==> src/rtl/decode_hazard_ctrl_pkg.sv <==
// Shared definitions for the decode hazard controller: instruction field slices,
// opcode encodings and the decode sequencing FSM states.
package decode_hazard_ctrl_pkg;

   localparam int unsigned INST_W = 16;
   localparam int unsigned REG_AW = 4;
   localparam int unsigned CNT_W  = 2;

   localparam int unsigned OP_MSB  = 15;
   localparam int unsigned OP_LSB  = 12;
   localparam int unsigned RS1_MSB = 11;
   localparam int unsigned RS1_LSB = 8;
   localparam int unsigned RS2_MSB = 7;
   localparam int unsigned RS2_LSB = 4;
   localparam int unsigned RD_MSB  = 3;
   localparam int unsigned RD_LSB  = 0;

   localparam logic [3:0] OP_ALU  = 4'h1;
   localparam logic [3:0] OP_ALUI = 4'h2;
   localparam logic [3:0] OP_BR   = 4'hC;
   localparam logic [3:0] OP_ST   = 4'hD;

   // Opcodes that never write rd (branches, stores).
   localparam logic [15:0] NO_WB_OPS = (16'(1) << OP_BR) | (16'(1) << OP_ST);

   typedef enum logic {
      RUN   = 1'b0,
      FLUSH = 1'b1
   } state_t;

endpackage

==> src/rtl/decode_hazard_ctrl_scoreboard.sv <==
// hazard_scoreboard: one pending-write bit per register, cleared by writeback and
// set by issue; exposes the pending bits of the three decode operand fields.
module hazard_scoreboard #(
   parameter int unsigned NREG = 16,
   parameter int unsigned AW   = 4
) (
   input  logic            clk,
   input  logic            reset,
   input  logic            clr_en,
   input  logic [AW-1:0]   clr_addr,
   input  logic            set_en,
   input  logic [AW-1:0]   set_addr,
   input  logic [AW-1:0]   rs1,
   input  logic [AW-1:0]   rs2,
   input  logic [AW-1:0]   rd,
   output logic [NREG-1:0] busy,
   output logic            busy_rs1,
   output logic            busy_rs2,
   output logic            busy_rd
);

   logic [NREG-1:0] clr_mask;
   logic [NREG-1:0] set_mask;

   always_comb begin
      clr_mask = '0;
      set_mask = '0;
      if (clr_en) clr_mask = NREG'(1) << clr_addr;
      if (set_en) set_mask = NREG'(1) << set_addr;
   end

   // Clear applied before set so a new writer of the retiring register keeps it busy.
   always_ff @(posedge clk) begin
      if (!reset) busy <= '0;
      else        busy <= (busy & ~clr_mask) | set_mask;
   end

   assign busy_rs1 = busy[rs1];
   assign busy_rs2 = busy[rs2];
   assign busy_rd  = busy[rd];

endmodule

==> src/rtl/decode_hazard_ctrl.sv <==
// Decode-stage hazard control: scoreboard-based stalls, EX forward selects and
// post-branch fetch flush. Optional EX forwarding enabled by DECODE_FORWARD_EN.
module decode_hazard_ctrl
   import decode_hazard_ctrl_pkg::*;
#(
   parameter int unsigned NREG       = 16,
   parameter int unsigned BR_PENALTY = 1,
   parameter logic [15:0] WB_OPMASK  = 16'hFFFF
) (
   input  logic              clk,
   input  logic              reset,
   input  logic              validD,
   input  logic [INST_W-1:0] instD,
   input  logic              immediateC,
   input  logic              branch_takenD,
   input  logic              write_en,
   input  logic [REG_AW-1:0] destAddW,
   input  logic              forwardE,
   input  logic [REG_AW-1:0] forward_addE,
   output logic              issueD,
   output logic              stallF,
   output logic              stallD,
   output logic              flushD,
   output logic              flushE,
   output logic              fwd_selA,
   output logic              fwd_selB,
   output logic [NREG-1:0]   busy_regs
);

   state_t             state_q, state_d;
   logic [CNT_W-1:0]   cnt_q, cnt_d;
   logic [3:0]         op;
   logic [REG_AW-1:0]  rs1, rs2, rd;
   logic [NREG-1:0]    busy;
   logic               busy_rs1, busy_rs2, busy_rd;
   logic               hit_a, hit_b, hit_d;
   logic               wb_a, wb_b, wb_d;
   logic               fw_a, fw_b;
   logic               unsat;
   logic               writes_rd;
   logic               set_en;

   assign op  = instD[OP_MSB:OP_LSB];
   assign rs1 = instD[RS1_MSB:RS1_LSB];
   assign rs2 = instD[RS2_MSB:RS2_LSB];
   assign rd  = instD[RD_MSB:RD_LSB];

   assign writes_rd = WB_OPMASK[op];
   assign set_en    = issueD & writes_rd;

   hazard_scoreboard #(
      .NREG (NREG),
      .AW   (REG_AW)
   ) u_scoreboard (
      .clk      (clk),
      .reset    (reset),
      .clr_en   (write_en),
      .clr_addr (destAddW),
      .set_en   (set_en),
      .set_addr (rd),
      .rs1      (rs1),
      .rs2      (rs2),
      .rd       (rd),
      .busy     (busy),
      .busy_rs1 (busy_rs1),
      .busy_rs2 (busy_rs2),
      .busy_rd  (busy_rd)
   );

   assign hit_a = busy_rs1;
   assign hit_b = busy_rs2 & ~immediateC;
   assign hit_d = busy_rd & writes_rd;

   // Register-file bypass: the WB write this cycle resolves a pending hit.
   assign wb_a = write_en & (destAddW == rs1);
   assign wb_b = write_en & (destAddW == rs2);
   assign wb_d = write_en & (destAddW == rd);

`ifdef DECODE_FORWARD_EN
   assign fw_a = hit_a & forwardE & (forward_addE == rs1);
   assign fw_b = hit_b & forwardE & (forward_addE == rs2);
`else
   logic unused_fwd;
   assign unused_fwd = ^{forwardE, forward_addE};
   assign fw_a = 1'b0;
   assign fw_b = 1'b0;
`endif

   // WAW hits are only resolved by writeback, never by the EX forward path.
   assign unsat = (hit_a & ~wb_a & ~fw_a) |
                  (hit_b & ~wb_b & ~fw_b) |
                  (hit_d & ~wb_d);

   always_ff @(posedge clk) begin
      if (!reset) begin
         state_q <= RUN;
         cnt_q   <= '0;
      end else begin
         state_q <= state_d;
         cnt_q   <= cnt_d;
      end
   end

   always_comb begin
      state_d  = state_q;
      cnt_d    = cnt_q;
      issueD   = 1'b0;
      stallD   = 1'b0;
      stallF   = 1'b0;
      flushD   = 1'b0;
      flushE   = 1'b0;
      fwd_selA = 1'b0;
      fwd_selB = 1'b0;

      case (state_q)
         RUN: begin
            stallD   = validD & unsat;
            stallF   = stallD;
            flushE   = stallD;
            issueD   = validD & ~stallD;
            fwd_selA = validD & fw_a;
            fwd_selB = validD & fw_b;
            if (issueD && branch_takenD) begin
               state_d = FLUSH;
               cnt_d   = CNT_W'(BR_PENALTY - 1);
            end
         end
         FLUSH: begin
            flushD = 1'b1;
            if (cnt_q == '0) state_d = RUN;
            else             cnt_d   = cnt_q - CNT_W'(1);
         end
         default: state_d = RUN;
      endcase

      // Everything is quiet while reset is held low.
      if (!reset) begin
         issueD   = 1'b0;
         stallD   = 1'b0;
         stallF   = 1'b0;
         flushD   = 1'b0;
         flushE   = 1'b0;
         fwd_selA = 1'b0;
         fwd_selB = 1'b0;
      end
   end

   assign busy_regs = reset ? busy : '0;

endmodule
==> config.mk <==
export PLATFORM = ihp-sg13g2
export DESIGN_NAME = decode_hazard_ctrl
export DESIGN_NICKNAME = d
export VERILOG_FILES = /design/src/rtl/decode_hazard_ctrl_pkg.sv /design/src/rtl/decode_hazard_ctrl_scoreboard.sv /design/src/rtl/decode_hazard_ctrl.sv
export SDC_FILE = /design/constraint.sdc
export NUM_CORES = 1
export LEC_CHECK = 0
export BUFFER_PORTS_ARGS = -buffer_cell sg13g2_buf_2
export CORE_MARGIN = 25
export CORE_UTILIZATION = 48
export DETAILED_ROUTE_END_ITERATION = 12
export GPL_TIMING_DRIVEN = 1
export PLACE_DENSITY = 0.88
export RECOVER_POWER = 100
export SETUP_SLACK_MARGIN = 0.02
export SLEW_MARGIN = 5
export SYNTH_ARGS = -nofsm -noshare
export SYNTH_HDL_FRONTEND = slang
export SYNTH_HIERARCHICAL = 1
export SYNTH_SLANG_ARGS = --single-unit
export TNS_END_PERCENT = 50
==> constraint.sdc <==
create_clock -name clk -period 1.6 [get_ports clk]
set_clock_uncertainty 0.1 [all_clocks]
set_input_delay 0.16 -clock clk [delete_from_list [all_inputs] [get_ports clk]]
set_output_delay 0.16 -clock clk [all_outputs]
set_load 0.01 [all_outputs]
==> results.md <==
- Max-fanout violation count: 0
- Slew HR: 91.71%
- Slew @ Worst Pin: 0.2078 ns
- Gr ovfl total: 0
- Rows: 19
- Total core area: 5447 um2
- PwrDens: 282.4 nW/um2
- CP startpoint kind: register
- H-Tree Depth: 2
- Slew Limit Fails: 0
- Clock sink count: 19
- Critical Path RT: 1.56 ns
- Reg power frac: 62.2%
- Synth-to-Final Area Change: 32.80%
- Hold/Removal Path Class: input port to register
- Highest routed layer: Metal4
- CTS clk-pin slew, worst paths: 0.04 ns
- CTS tree: built
- Setup Viol. Count Final: 20
- Final Hold Violating Endpoints: 0
- Yosys cell types: 23
- Global-route wire length before repair: 10840 um
- Root buffer cell: buf_4
- Status: complete, but fails checks
- Slowest stage cell, crit path: dfrbpq_2
- Worst Setup End Kind: register
- Post-route antenna net violation count: 0
- DRC Markers: 0
- Clock buffer depth: 2
- GRT Util Overall: 6.140%
- Routed wire per std cell: 27.09 um
- Fin Setup TNS: -0.7801 ns
- Worst-Skew Late Latency: 0.19 ns
- P_int: 854.8 uW
- Synth area leaders: dfrbpq_1 (33%), mux4_1 (20%), o21ai_1 (6.8%)
- Fmax: 593.1 MHz
- Worst setup path category: register to register
- Max VDD drop: 2.131 mV
- Max incr delay on CP: 0.21 ns
- Comb pwr share: 16.3%
- Final nets: 311
- Final worst slack: -0.08620 ns
- Switch share: 18.89%
- Arr. time, crit path: 1.64 ns
- Placed Cells: 265
- Final antenna diode count: 0
- N_taps: 0
- Die Ht: 126.5 um
- Via count: 1722
- Inserted Clock Buffers: 5
- Ratio of cells with drive above 1 in the final layout: 27.24%
- Switching power: 199.1 uW
- Fin crit share: 105.4%
- Routed wl Metal4: 898 um
- Hold_buf cts: 0
- Non-Filler Instances: 279
- Failing checks: setup timing
- Synth warn: 4
- DIE AREA: 16010 um2
- Wl on Metal2: 3551 um
- WP buf/inv: 2
- FF+latch count, synth: 19
- IO buf count: 42
- P_leak: 0.1311 uW
- Final min period: 1.686 ns
- Clock Power Share: 21.5%
- DRT iter0 DRCs: 175
- Vias per cell: 6.172
- Multi-input gate area: 1769 um2
- Starting Density: 51.60%
- Family with the most delay on the worst path: simple AND/OR/NAND/NOR gates
- I/O pin count: 54
- Mapped Cells: 173
- Crit path max fanout: 4
- Synth top area share: 33.12%
- Max cap viols: 0
- Die width: 126.5 um
- Number of global-route vias before repair: 1544
- Metal3 wire len: 3109 um
- Register Area: 959.8 um2
- Detailed Place HPWL: 5821 um
- Drt first pass iters: 4
- RSZ-0062 raised after global routing: yes
- Largest net degree at the start of global routing: 9
- CP cell instances: buf_1 > mux4_1 > mux4_1 > o21ai_1 > nand3_1 > nor2_2 > nand2_2 > nor2_2 > buf_1 > nand2_1 > a21oi_1
- Antenna violations before repair: 0
- GP Congestion: 0.5816
- Synthesized area: 2811 um2
- Filler cell count: 257
- Cell taking the most area after synthesis: dfrbpq_1
- Avg Cell Area, Syn: 16.25 um2
- Routed WL: 7559 um
- Seq/Total Area, Yosys: 33.12%
## metal layers
layer / vias to the layer above / global-route usage (%)
Metal3: 125 / 8.953
Metal1: 838 / -
Metal4: 0 / 0.3790
Metal2: 759 / 16.12
Metal5: - / 0
## cell usage in the layout, fill, tap and decap left out, types with 12 or more instances in the layout
master     n
buf_2     42
and2_1    18
dfrbpq_2  16
o21ai_1   21
nand2_1   19
a21oi_1   13
mux4_1    15
tiehi     19
buf_1     50
xnor2_1   12
## worst reg2reg max path, delay by kind of cell (launching register included)
| kind | cells | stage delay [ns] |
|---|---|---|
| multiplexers | 2 | 0.39 |
| AO/OA/AOI/OAI | 2 | 0.14 |
| buffers and inverters | 2 | 0.18 |
| flip-flops | 1 | 0.21 |
| AND/OR/NAND/NOR | 5 | 0.52 |
## state kept, by name, indices dropped and copies added, names as in the netlist
register,flops
cnt_q,2
state_q,1
u_scoreboard/busy,16
## per-stage QoR
step	worst slack [ns]	util [%]	hold slack [ns]	cell area, um2	power (uW)
after floorplan	0.03170	-	0.1591	2959	765.0
after global placement	-0.1310	64.69	0.1875	3524	819.0
after detailed placement	-0.2016	64.69	0.1906	3524	822.0
after CTS	-0.03892	66.96	0.07737	3647	1052
after global routing	-0.1523	68.52	0.07944	3732	1092
final	-0.08620	68.52	0.08144	3732	1054
## repair_timing
item | CTS | global route
endpoints found under the setup margin | 20 | 20
gates resized for setup | 19 | 7
pin swaps | 6 | 2
setup buffers | 0 | 8
## synth_stat cells (all sizes together)
cell type  number
a22oi           1
nand2b          3
and4            1
nor3            2
and2           18
tielo           1
nand3b          1
xnor2          12
mux4           15
nand2          20
nand3           9
o21ai          21
dfrbpq         19
buf            10
nand4           2
a21oi          18
tiehi           2
nor2b           7
nor2            4
and3            1
or2             1
inv             5
## area by class of cell
| cell class | count | share of cell area, % |
|---|---|---|
| clock buffer | 5 | 1.945 |
| sequential | 19 | 25.72 |
| inverter | 5 | 0.7778 |
| multi-input combinational | 136 | 47.40 |
| timing repair buffer | 92 | 19.93 |
| tie | 21 | 4.084 |
| clock inverter | 1 | 0.1458 |
## cell families (layout without fill, tap and decap cells)
logic type | count (synthesis) | count (layout) | share of synthesized area (%)
compound gates | 40 | 40 | 12.97
xor+xnor | 12 | 12 | 6.198
buf+inv | 15 | 103 | 5.294
flops | 19 | 19 | 33.12
mux | 15 | 15 | 20.34
other cells | 3 | 21 | 0.7747
simple gates | 69 | 69 | 21.30
## worst paths after layout
kind,startpoint,to,slack (ns),depth (start not counted)
worst max register to register,u_scoreboard/busy[7]$_SDFF_PN0_,u_scoreboard/busy[13]$_SDFF_PN0_,-0.09,11
worst min register to register,cnt_q[1]$_SDFFE_PN0P_,cnt_q[1]$_SDFFE_PN0P_,0.20,1
worst min-delay path,reset,cnt_q[0]$_SDFFE_PN0P_,0.08,2
worst max-delay path,u_scoreboard/busy[7]$_SDFF_PN0_,u_scoreboard/busy[13]$_SDFF_PN0_,-0.09,11
## power by group through the flow
| stage | clock network [uW] | logic [uW] | registers [uW] |
|---|---|---|---|
| after floorplan | 0 | 106 | 659 |
| after global placement | 0 | 158 | 661 |
| after detailed placement | 0 | 161 | 661 |
| after CTS | 233 | 164 | 655 |
| after global routing | 253 | 184 | 656 |
| final | 226 | 172 | 656 |
Power figures use the tool's default switching activity.
